[config.mk]
export PLATFORM = asap7
export DESIGN_NAME = decode_ctrl_hazard
export DESIGN_NICKNAME = d
export VERILOG_FILES = /design/src/rtl/decode_ctrl_hazard.sv
export SDC_FILE = /design/constraint.sdc
export NUM_CORES = 1
export LEC_CHECK = 0
export ABC_AREA = 1
export BUFFER_PORTS_ARGS = -buffer_cell BUFx3_ASAP7_75t_R
export CORE_MARGIN = 1
export CORE_UTILIZATION = 29
export CORNER = BC
export CTS_CLUSTER_DIAMETER = 40
export CTS_CLUSTER_SIZE = 24
export DETAILED_ROUTE_END_ITERATION = 8
export HOLD_SLACK_MARGIN = 3.0
export PLACE_DENSITY = 0.63
export SLEW_MARGIN = 20
export SYNTH_ARGS = -nofsm -noshare
export SYNTH_HDL_FRONTEND = slang
export SYNTH_SLANG_ARGS = --single-unit
[constraint.sdc]
# times in ps, capacitances in fF
create_clock -name clk -period 330 [get_ports clk]
set_clock_uncertainty 5 [all_clocks]
set_input_delay 66 -clock clk [delete_from_list [all_inputs] [get_ports clk]]
set_output_delay 66 -clock clk [all_outputs]
set_load 3 [all_outputs]
[src/rtl/decode_ctrl_hazard.sv]
// Decode-stage control for the 5-stage MIPS-subset pipeline: control decode, immediate
// extension, E/M/W forwarding and load-use stall from a 3-entry destination shadow.
module decode_ctrl_hazard (
    input  logic        clk,
    input  logic        rstn,
    input  logic [31:0] inst,
    input  logic [31:0] rd1,
    input  logic [31:0] rd2,
    input  logic [31:0] aluOutE,
    input  logic [31:0] memOutM,
    input  logic [31:0] rstW,
    output logic        regWe,
    output logic        dMemWe,
    output logic        sWRD,
    output logic        sA0,
    output logic        sA,
    output logic        sB,
    output logic        sByte,
    output logic [4:0]  aluOP,
    output logic [3:0]  brOP,
    output logic [4:0]  WRA,
    output logic [31:0] num,
    output logic [31:0] fwd1,
    output logic [31:0] fwd2,
    output logic        pause
);

    typedef struct packed {
        logic [4:0] wa;
        logic       we;
        logic       ld;
    } shadow_t;

    logic [5:0]  op;
    logic [5:0]  funct;
    logic [4:0]  rs;
    logic [4:0]  rt;
    logic [4:0]  rd;
    logic [15:0] imm;
    logic        sign_ext;
    logic        is_load;
    logic        ld_use_rs;
    logic        ld_use_rt;
    shadow_t     e_q, m_q, w_q;
    shadow_t     e_d, m_d, w_d;

    assign op    = inst[31:26];
    assign rs    = inst[25:21];
    assign rt    = inst[20:16];
    assign rd    = inst[15:11];
    assign funct = inst[5:0];

    always_comb begin
        regWe    = 1'b0;
        dMemWe   = 1'b0;
        sWRD     = 1'b0;
        sA0      = 1'b0;
        sA       = 1'b0;
        sB       = 1'b0;
        sByte    = 1'b0;
        aluOP    = 5'd0;
        brOP     = 4'd0;
        WRA      = 5'd0;
        sign_ext = 1'b0;
        is_load  = 1'b0;
        imm      = inst[15:0];
        case (op)
            6'h00: begin
                case (funct)
                    6'h21, 6'h23, 6'h24, 6'h25, 6'h26, 6'h27, 6'h2A, 6'h2B: begin
                        regWe = 1'b1;
                        WRA   = rd;
                        case (funct)
                            6'h21:   aluOP = 5'd0;
                            6'h23:   aluOP = 5'd1;
                            6'h24:   aluOP = 5'd2;
                            6'h25:   aluOP = 5'd3;
                            6'h26:   aluOP = 5'd4;
                            6'h27:   aluOP = 5'd5;
                            6'h2A:   aluOP = 5'd6;
                            default: aluOP = 5'd7;
                        endcase
                    end
                    6'h00, 6'h02, 6'h03: begin
                        regWe = 1'b1;
                        sA    = 1'b1;
                        WRA   = rd;
                        imm   = {11'd0, inst[10:6]};
                        case (funct)
                            6'h00:   aluOP = 5'd8;
                            6'h02:   aluOP = 5'd9;
                            default: aluOP = 5'd10;
                        endcase
                    end
                    6'h08:   brOP = 4'd5;
                    default: ;
                endcase
            end
            6'h09: begin regWe = 1'b1; sB = 1'b1; WRA = rt; sign_ext = 1'b1; aluOP = 5'd0;  end
            6'h0A: begin regWe = 1'b1; sB = 1'b1; WRA = rt; sign_ext = 1'b1; aluOP = 5'd6;  end
            6'h0B: begin regWe = 1'b1; sB = 1'b1; WRA = rt; sign_ext = 1'b1; aluOP = 5'd7;  end
            6'h0C: begin regWe = 1'b1; sB = 1'b1; WRA = rt; aluOP = 5'd2;  end
            6'h0D: begin regWe = 1'b1; sB = 1'b1; WRA = rt; aluOP = 5'd3;  end
            6'h0E: begin regWe = 1'b1; sB = 1'b1; WRA = rt; aluOP = 5'd4;  end
            6'h0F: begin regWe = 1'b1; sB = 1'b1; WRA = rt; aluOP = 5'd11; end
            6'h23, 6'h20: begin
                regWe    = 1'b1;
                sWRD     = 1'b1;
                sB       = 1'b1;
                sign_ext = 1'b1;
                is_load  = 1'b1;
                sByte    = (op == 6'h20);
                WRA      = rt;
            end
            6'h2B, 6'h28: begin
                dMemWe   = 1'b1;
                sB       = 1'b1;
                sign_ext = 1'b1;
                sByte    = (op == 6'h28);
                WRA      = rt;
            end
            6'h04: begin brOP = 4'd1; sign_ext = 1'b1; end
            6'h05: begin brOP = 4'd2; sign_ext = 1'b1; end
            6'h02: brOP = 4'd3;
            6'h03: begin brOP = 4'd4; sA0 = 1'b1; regWe = 1'b1; WRA = 5'd31; end
            default: ;
        endcase
    end

    assign num = sign_ext ? {{16{imm[15]}}, imm} : {16'd0, imm};

    // Nearest producer wins; $0 is hard-wired so it is never forwarded.
    function automatic logic [31:0] fwd_sel(input logic [4:0] a, input logic [31:0] rf,
                                            input shadow_t e, input shadow_t m,
                                            input shadow_t w, input logic [31:0] e_val,
                                            input logic [31:0] m_val,
                                            input logic [31:0] w_val);
        if (a == 5'd0)                  return rf;
        else if (e.we && e.wa == a)     return e_val;
        else if (m.we && m.wa == a)     return m_val;
        else if (w.we && w.wa == a)     return w_val;
        else                            return rf;
    endfunction

    assign fwd1 = fwd_sel(rs, rd1, e_q, m_q, w_q, aluOutE, memOutM, rstW);
    assign fwd2 = fwd_sel(rt, rd2, e_q, m_q, w_q, aluOutE, memOutM, rstW);

    assign ld_use_rs = (rs != 5'd0) && e_q.we && e_q.ld && (e_q.wa == rs);
    assign ld_use_rt = (rt != 5'd0) && e_q.we && e_q.ld && (e_q.wa == rt);
    assign pause     = ld_use_rs || ld_use_rt;

    always_comb begin
        w_d = m_q;
        m_d = e_q;
        e_d = pause ? '0 : '{wa: WRA, we: regWe, ld: is_load};
    end

    always_ff @(posedge clk or negedge rstn) begin
        if (!rstn) begin
            e_q <= '0;
            m_q <= '0;
            w_q <= '0;
        end else begin
            e_q <= e_d;
            m_q <= m_d;
            w_q <= w_d;
        end
    end

endmodule

# Word-level counts from Yosys, hierarchy flattened
# Index checks and enable logic that the tools add are counted.
# word_totals
reg_bits,19
word_cells,96
in_bits,194
out_inout_bits,118
# classes
n_reduce_logical,27
eq_ne,32
muxes,30
# op_table
operator,n
$mux 32,9
$eq 6x6->1 const B,12
$eq 6x4->1 const B,8
$mux 16,2
$eq 5x5->1,6
$pmux 4 s7,1
$eq 6x2->1 const B,4
$reduce_or 11->1,2
$pmux 3 s7,1
$pmux 3 s5,1
$pmux 5 s3,1
$eq 6x3->1 const B,2
$logic_and 1x1->1,12
$logic_not 6->1,2
$logic_not 5->1,2
$reduce_bool 5->1,2
$reduce_or 10->1,1
$reduce_or 9->1,1
$mux 1,8
$pmux 4 s2,1
$reduce_or 8->1,1
$mux 7,1
$mux 5,1
$pmux 1 s2,2
5 further kinds,6

# Logic depth before layout (Yosys ltp)
# Gate-level depths: netlist of the first run.
# depth
word_depth,6
ltp_mapped,10
ltp_nobuf,8

# Worst setup path after synthesis of the first run
# OpenSTA, ideal clock, no wires.
# synth_timing
path_kind,input -> output
start,input port inst[27]
end,output port num[17]
cell_stages,8
setup_slack_ps,36.0
required_ps,259.0
arrival_ps,223.0
path_buffers,2
path_cell_list,BUFx3 NAND2x1 INVx2 AND3x1 NOR2x1 NAND2x2 OA21x2 BUFx2
# synth_via
elab_chain_cells,4
# synth_lines
item,line,source
start: declaration,6,"input logic [31:0] inst,"
"$eq 6x6->1, or another cell as far along",67,case (op)
$reduce_or 9->1 (no source line),n/a,
$mux 1,67,
$mux 32 (*),130,"assign num = sign_ext ? {{16{imm[15]}}, imm} : {16'd0, imm};"
end: declaration,22,"output logic [31:0] num,"
# Every way passes the cells marked *; elsewhere a longest branch is shown, timed or not.

# Worst setup path after layout of the first run
# layout_timing
start,register e_q[2] in the netlist's numbering
end,output port fwd1[7]
# layout_via
elab_chain_cells,4
# layout_lines
item,line,source
start: declaration,44,"shadow_t e_q, m_q, w_q;"
start signal: assignment,160,e_q <= '0;
start signal: assignment,164,e_q <= e_d;
$eq 5x5->1,139,else if (e.we && e.wa == a) return e_val;
$logic_and 1x1->1,139,
$mux 32,139,
$mux 32,138,if (a == 5'd0) return rf;
end: declaration,23,"output logic [31:0] fwd1,"
# Every way passes these cells.

==> impl_metrics.json, run 1 <==
{
  "critical-path-max-stage-delay_ps": 53,
  "grt_pass1_vias": 8414,
  "synthCells": 893,
  "rsz0062_at_grt": "false",
  "fin_tns_setup_ps": 0,
  "final_cells": 1327,
  "dp_hpwl_um": 2460,
  "total_power_mw": 0.488,
  "start_util_pct": 29.5,
  "antennaDiodeCount": 0,
  "floorplan.die_area_sq_um": 394,
  "drc": 0,
  "nets": 1392,
  "postRouteAntennaNets": 0,
  "nFillCells": 1637,
  "clkSinkCount": 19,
  "ir_worst_vdd_mv": 1.16,
  "ios": 312,
  "cts_inserted_buffers": 3,
  "drt_iter0_drc": 100,
  "wl_m3_um": 1350,
  "wl_m4_um": 378,
  "ys_seq_area_share_pct": 7.80,
  "cts_buffer_depth": 2,
  "drive_above_1_share_pct": 36.3,
  "dr.pass1.iters": 3,
  "wl_per_cell_um": 2.24,
  "cts.htree.levels": 1,
  "worstPathRequired_ps": 259,
  "power.density_nw_per_um2": 3950,
  "wl_m2_um": 1080,
  "grt_overflow_total": 0,
  "cpMaxStageDelayCell": "DFFASRHQNx1",
  "grt_max_degree": 39,
  "p_leak_nw": 83.2,
  "ys_types": 35,
  "slew-limit-headroom_pct": 63.1,
  "ys_seq_elements": 19,
  "clk_pin_slew_worst_paths_ps": 16,
  "final_hold_viol_count": 0,
  "die_x_um": 19.8,
  "grt.m2_usage_pct": 20.1,
  "hold_path_class": "in2async",
  "vias": 8828,
  "coreArea_sq_um": 313,
  "max_freq_ghz": 3.11,
  "wirelength_um": 2970,
  "synth.largest_area_cell": "OAI21x1",
  "syn_avg_cell_area_sq_um": 0.103,
  "layout_common_cells": "331 x BUFx3, 199 x OAI21x1, 167 x INVx1",
  "vias_per_cell": 6.65,
  "synth_area_sq_um": 92.4,
  "worst_pin_slew_ps": 118,
  "die_y_um": 19.8,
  "period_minus_slack_ps": 321,
  "yosysTopAreaCellShare_pct": 25.1,
  "synthTopCellsByArea": "OAI21x1 25%, AOI21x1 18%, NAND2x1 14%, INVx1 7.9%, DFFASRHQNx1 7.8%",
  "gp_congestion": 0.577,
  "grt_use_m4_pct": 2.96,
  "maxCapViolCount": 0,
  "crit_type": "reg2out",
  "rows": 65,
  "outcome": "complete, no violations",
  "port-buffer-count": 309,
  "use_m3_pct": 17.2,
  "fin_crit_sh_pct": 97.3,
  "syn2layout_area_growth_pct": 33.7,
  "cts_hold_buf": 0,
  "grt_usage_pct": 8.85,
  "grt-busiest-layer": "M2",
  "grt_pass1_wl_um": 4440,
  "end_kind": "primary output",
  "setup_viol": 0,
  "dpl.cell_count": 1315,
  "cts_tree": "built",
  "ys_warn_count": 1,
  "critPathMaxFanout": 7,
  "final_common_cell": "BUFx3",
  "timing.final.max_slew_violations": 0,
  "arrival_ps": 250,
  "cp_cell_sequence": "XNOR2x2 > NOR3x2 > NAND2x2 > BUFx6f > BUFx3 > OAI21x1 > AOI21x1 > OAI21x1 > BUFx3",
  "cts_root_buf": "BUFx4",
  "critPathLaunchType": "register",
  "insertion_delay_ps": 38
}
[cell usage after synthesis]
cell type    number
OA211x2           2
BUFx4f            3
NOR2x2            2
NOR2x1           23
XOR2x2           16
XNOR2x1           3
BUFx4             2
BUFx6f            5
AO211x2           1
NAND3x1           9
OA21x2            1
INVx5             1
AND4x1            6
AOI22x1           1
AOI21x1         141
NAND2x2           9
BUFx2            41
AND2x2           12
BUFx3            16
DFFASRHQNx1      19
AND3x1           15
OR4x1             1
TIEHIx1           1
INVx1           167
INVx2             4
OAI21x1         199
XNOR2x2          11
BUFx12f           9
TIELOx1           1
NAND2x1         148
NOR3x2            2
NOR3x1            5
AO21x1           14
AOI211x1          2
AO221x1           1
[kinds of logic after synthesis]
kind of cell           after synthesis  synth area share, %
buffers and inverters              248                 17.0
XOR/XNOR                            30                 5.26
AND/OR/NAND/NOR                    232                 24.3
AO/OA/AOI/OAI                      362                 45.6
other                                2               0.0947
flip-flops                          19                 7.80
[cell type report]
cell class | count | area, sq um | area share [%]
Tie cell | 21 | 0.919 | 0.744
Timing Repair Buffer | 356 | 33.1 | 26.8
Sequential cell | 19 | 7.20 | 5.83
Timing Repair inverter | 1 | 0.0875 | 0.0708
Tap cell | 130 | 3.79 | 3.07
Clock buffer | 4 | 0.379 | 0.307
Inverter | 172 | 7.68 | 6.22
Multi-Input combinational cell | 624 | 70.3 | 57.0
[per-layer routing]
| metal | part of all wire [%] | vias up |
|---|---|---|
| M1 | - | 3420 |
| M2 | 36 | 4635 |
| M3 | 45 | 622 |
| M4 | 13 | 151 |
| M5 | 5.7 | 0 |
| M6 | 0 | 0 |
| M7 | 0 | - |
[per-stage QoR]
step	instance area [sq um]	setup WS, ps	utilization (%)	hold WS [ps]
floorplan	93.2	36.0	-	33.9
CTS	121	7.99	38.8	24.0
detailed placement	121	13.9	38.7	35.8
global route	123	0.0475	39.5	21.4
global placement	121	16.5	38.7	35.4
finish	123	8.88	39.5	21.5
[sequential cells by signal, summed over array words and instances (netlist names)]
signal and flops:
w_q 6, m_q 6, e_q 7
[critical path: cells and delay by family (launching register included)]
kind | cells | cell delay [ps]
compound gates | 3 | 32
xor+xnor | 1 | 29
buf+inv | 3 | 55
flops | 1 | 53
simple gates | 2 | 35
[where the power goes]
group	internal (mW)	switching, mW
logic	0.180	0.189
registers	0.0607	0.00613
clock network	0.0257	0.0266
total	0.266	0.222
[repair_timing]
item | 4_1_cts | 5_1_grt
setup buffers | 0 | 5
gates resized for setup | 0 | 19
setup endpoints to repair | 0 | 31
[path summary, 6_finish.rpt]
path                            cells after the start   start      end  slack, ps
worst max-delay path                                9  e_q[2]  fwd1[7]          9
worst min-delay path                                1    rstn   w_q[5]         21
worst max register to register                      6  e_q[2]   e_q[4]        146
worst min register to register                      1  m_q[1]   w_q[1]         36
max in group asynchronous                           1    rstn   w_q[6]        284
min in group clk                                    1  m_q[1]   w_q[1]         36
Power figures use the tool's default switching activity.
==> run 2: changes to the inputs <==
Settings changed: CORE_UTILIZATION 29 to 50, PLACE_DENSITY 0.63 to 0.92.
==> run 2 against run 1 <==
Net effect:
- sequential share of layout area increased by 0.21 points
- setup slack lost 0.28 ps
- fmax is essentially flat
- non-clock buffer count shrank 14
- routed wire length shrank 11%
- register-to-register slack about the same
- worst hold slack improved by 0.92 ps
- combinational power fell by 2%
- via count down 0.25%
- power decreased by 1.9%
- utilization rose by 26 points
- critical path type unchanged
- critical endpoint is now fwd1[28]
- largest cell class unchanged
==> impl_metrics.json, run 2 (same netlist as run 1, synthesis figures left out) <==
{
  "outcome": "complete, no violations",
  "total_power_mw": 0.479,
  "cts-resized-gates": 0,
  "postCtsSetupBuffers": 0,
  "layout_common_cells": "329 x BUFx3, 199 x OAI21x1, 167 x INVx1",
  "max_freq_ghz": 3.11,
  "grt_overflow_total": 0,
  "clk_pin_slew_worst_paths_ps": 15,
  "drc": 0,
  "drt_iter0_drc": 102,
  "wl_per_cell_um": 2.07,
  "die_x_um": 15.6,
  "crit_type": "reg2out",
  "utilization_pct": 65.2,
  "fin_crit_sh_pct": 97.4,
  "die_y_um": 15.6,
  "vias": 8806,
  "nFillCells": 935,
  "end_kind": "primary output",
  "insertion_delay_ps": 38,
  "worst_pin_slew_ps": 143,
  "final_hold_viol_count": 0,
  "power.density_nw_per_um2": 4020,
  "fin_area_sq_um": 119,
  "ir_worst_vdd_mv": 2.08,
  "hold_path_class": "in2async",
  "dr.pass1.iters": 4,
  "maxCapViolCount": 0,
  "largest-register": "e_q",
  "slew-limit-headroom_pct": 55.4,
  "rows": 50,
  "placed_area_sq_um": 119,
  "ios": 312,
  "largest_reg_flops": 7,
  "p_leak_nw": 77.3,
  "port-buffer-count": 309,
  "rr_endpoint": "e_q[3]",
  "cts_hold_buf": 0,
  "grt_pass1_vias": 8626,
  "start_util_pct": 50.5,
  "critPathMaxFanout": 14,
  "ff2ff_path_depth": 6,
  "drive_above_1_share_pct": 34.5,
  "grt_pass1_wl_um": 4210,
  "clkSinkCount": 19,
  "wl_m3_um": 1230,
  "syn2layout_area_growth_pct": 29.1,
  "cts.htree.levels": 1,
  "cts_inserted_buffers": 3,
  "cts_root_buf": "BUFx4",
  "rsz0062_at_grt": "false",
  "cts_tree": "built",
  "antennaDiodeCount": 0,
  "cts_buffer_depth": 2,
  "wl_m4_um": 480,
  "worst-r2r-setup-slack_ps": 146,
  "reg2reg_from": "e_q[4]",
  "gp_congestion": 0.601,
  "dp_hpwl_um": 2230,
  "vias_per_cell": 6.87,
  "period_minus_slack_ps": 321,
  "arrival_ps": 250,
  "reg.largest.list": "e_q (7), m_q (6), w_q (6)",
  "postRouteAntennaNets": 0,
  "fin_hold_ws_ps": 22.4,
  "coreArea_sq_um": 183,
  "floorplan.die_area_sq_um": 243,
  "wl_m2_um": 808,
  "critPathLaunchType": "register",
  "wirelength_um": 2660,
  "nets": 1377,
  "final_common_cell": "BUFx3",
  "grt_max_degree": 34,
  "timing.final.max_slew_violations": 0,
  "fin_tns_setup_ps": 0,
  "worstPathRequired_ps": 259,
  "grt_usage_pct": 13.2,
  "setup_viol": 0
}
[run 2: per-stage QoR]
| stage | worst slack [ps] | instances |
|---|---|---|
| finish | 8.60 | 1282 |
| global route | 1.89 | 1282 |
| CTS | 9.86 | 1282 |
| detailed placement | 23.7 | 1278 |
| global placement | 26.5 | 1278 |
| floorplan | 36.0 | 912 |
[run 2: final cells by class]
type | instances | area [sq um] | area share, %
Tie cell | 21 | 0.919 | 0.770
Timing Repair Buffer | 342 | 30.6 | 25.7
Multi-Input combinational cell | 624 | 69.5 | 58.3
Inverter | 172 | 7.64 | 6.41
Sequential cell | 19 | 7.20 | 6.04
Tap cell | 100 | 2.92 | 2.45
Clock buffer | 4 | 0.379 | 0.318
[run 2: worst max-delay path, cell delays in order (launching register included)]
cell	delay, ps
DFFASRHQNx1	53
XNOR2x2	27
NOR3x1	19
NAND2x2	18
BUFx3	30
OAI21x1	16
AOI21x1	13
OAI21x1	9
BUFx3	17
[run 2: power breakdown]
group / leakage, nW / internal, mW / switching [mW]
sequential: 1.97 / 0.0607 / 0.00573
clock: 0.272 / 0.0257 / 0.0249
combinational: 75.0 / 0.177 / 0.185
total: 77.3 / 0.263 / 0.216
[run 2: worst max path at each step]
stage                     startpoint        to  slack (ps)  cells past startpoint
final                         e_q[4]  fwd1[28]           9                      8
after global routing          e_q[4]  fwd1[28]           2                      8
after CTS                     e_q[4]  fwd1[15]          10                      8
after detailed placement    inst[30]    WRA[0]          24                      8
after global placement      inst[20]   fwd2[1]          26                     10
after floorplan             inst[27]   num[17]          36                      8
[run 2: routing by layer]
layer  vias to the layer above  share of wire (%)  GRT usage, %
M7                           -                  0             0
M6                           0              0.038             0
M5                           2                5.2          3.70
M4                         135                 18          6.10
M3                         775                 46          26.2
M2                        4501                 30          28.1
M1                        3393                  -             -
==> run 3: changes to the inputs <==
Settings changed: CTS_BUF_LIST from default to BUFx16f_ASAP7_75t_R.
==> run 3 against run 2 <==
Net effect:
- routed wire length rose by 0.49%
- clock power rose by 130%
- design area rose by 0.50%
- via count fell by 0.68%
- setup slack improved by 6.6 ps
- combinational power barely moved
- cell count did not move
- utilization rose by 0.33 points
- critical endpoint is now fwd2[4]
==> impl_metrics.json, run 3 (same netlist as run 1, synthesis figures left out) <==
{
  "nFillCells": 926,
  "dp_hpwl_um": 2230,
  "syn2layout_area_growth_pct": 29.7,
  "layout_common_cells": "330 x BUFx3, 199 x OAI21x1, 168 x INVx1",
  "grt_max_degree": 34,
  "slew-limit-headroom_pct": 55.3,
  "maxCapViolCount": 0,
  "grt_pass1_wl_um": 4220,
  "grt_usage_pct": 13.2,
  "power.density_nw_per_um2": 4550,
  "ios": 312,
  "postCtsSetupBuffers": 0,
  "floorplan.die_area_sq_um": 243,
  "insertion_delay_ps": 28,
  "setup_viol": 0,
  "nets": 1377,
  "reg.largest.list": "e_q (7), m_q (6), w_q (6)",
  "largest-register": "e_q",
  "highest_layer": "M6",
  "clk_pin_slew_worst_paths_ps": 7,
  "clkSinkCount": 19,
  "rows": 50,
  "wl_m4_um": 488,
  "wl_m2_um": 802,
  "critPathMaxFanout": 32,
  "coreArea_sq_um": 183,
  "worstPathRequired_ps": 259,
  "gp_congestion": 0.601,
  "rsz0062_at_grt": "false",
  "period_minus_slack_ps": 315,
  "cts_hold_buf": 0,
  "grt_overflow_total": 0,
  "p_leak_nw": 78.0,
  "wl_per_cell_um": 2.08,
  "critical-path-max-stage-delay_ps": 24,
  "timing.final.max_slew_violations": 0,
  "final_hold_viol_count": 0,
  "largest_reg_flops": 7,
  "wl_m3_um": 1240,
  "cts_buffer_depth": 2,
  "vias": 8746,
  "cts-resized-gates": 0,
  "critPathLaunchType": "input port",
  "fin_tns_setup_ps": 0,
  "path_buf_inv": 3,
  "start_util_pct": 50.5,
  "grt_pass1_vias": 8650,
  "worst_pin_slew_ps": 143,
  "cpMaxStageDelayCell": "NAND2x1",
  "dr.pass1.iters": 4,
  "crit_type": "in2out",
  "cts_root_buf": "BUFx16f",
  "wirelength_um": 2670,
  "cp_cell_sequence": "BUFx3 > XOR2x2 > NAND2x1 > NOR2x1 > NAND2x2 > INVx5 > NAND2x1 > AOI21x1 > OAI21x1 > BUFx3",
  "outcome": "complete, no violations",
  "postRouteAntennaNets": 0,
  "arrival_ps": 244,
  "die_y_um": 15.6,
  "drc": 0,
  "drt_iter0_drc": 89,
  "drive_above_1_share_pct": 34.4,
  "max_freq_ghz": 3.18,
  "ir_worst_vdd_mv": 2.44,
  "cts_tree": "built",
  "hold_path_class": "in2async",
  "cts.htree.levels": 1,
  "antennaDiodeCount": 0,
  "vias_per_cell": 6.82,
  "utilization_pct": 65.5,
  "fin_crit_sh_pct": 95.4,
  "die_x_um": 15.6,
  "final_common_cell": "BUFx3",
  "end_kind": "primary output",
  "port-buffer-count": 309,
  "cts_inserted_buffers": 3,
  "cpLargestDelayFamily": "simple AND/OR/NAND/NOR gates"
}
[run 3: cell count changes in the layout (fill, tap and decap cells not counted)]
cell	before	now
INVx1	167	168
BUFx3	329	330
BUFx4	3	0
BUFx16f	0	3
BUFx2	1	0
BUFx4f	1	0
[run 3: metrics by stage]
stage	std cells	total power [mW]	hold slack, ps	cell area [sq um]	setup slack, ps
floorplan	912	0.280	33.9	93.2	36.0
global placement	1278	0.426	34.9	119	26.5
detailed placement	1278	0.430	35.7	119	23.7
CTS	1282	0.546	35.1	120	21.6
global route	1282	0.563	35.0	120	9.42
finish	1282	0.545	35.3	120	15.2
[run 3: final timing paths]
check	start	to	slack, ps	depth (start not counted)
hold / removal	rstn	w_q[1]	35	1
setup / recovery	inst[20]	fwd2[4]	15	10
hold reg to reg	m_q[1]	w_q[1]	36	1
max in group asynchronous	rstn	w_q[6]	273	1
min in group clk	m_q[1]	w_q[1]	36	1
setup reg to reg	e_q[4]	e_q[3]	146	6
[run 3: worst reg2reg max path, delay by kind of cell (launching register included)]
kind / cells / stage delay, ps
flops: 1 / 51
simple gates: 2 / 36
xor+xnor: 1 / 28
compound gates: 2 / 26
buf+inv: 1 / 24
[run 3: layer usage]
metal	global-route usage, %	up-vias
M1	-	3393
M2	28.0	4439
M3	26.4	772
M4	6.17	140
M5	3.83	2
M6	0	0
M7	0	-
[run 3: final cells by class]
cell class | instances | area (sq um) | share of cell area, %
inverter | 172 | 7.64 | 6.37
clock buffer | 3 | 0.962 | 0.803
sequential | 19 | 7.20 | 6.01
timing repair buffer | 342 | 30.6 | 25.5
tie | 21 | 0.919 | 0.766
multi-input combinational | 624 | 69.5 | 58.0
clock inverter | 1 | 0.0437 | 0.0365
tap | 100 | 2.92 | 2.43
[run 3: power by group]
part	internal [mW]	total [mW]	switching (mW)	leakage, nW
Clock	0.0836	0.116	0.0326	0.995
Sequential	0.0613	0.0672	0.00582	1.97
Combinational	0.177	0.362	0.185	75.0
Total	0.322	0.545	0.224	78.0
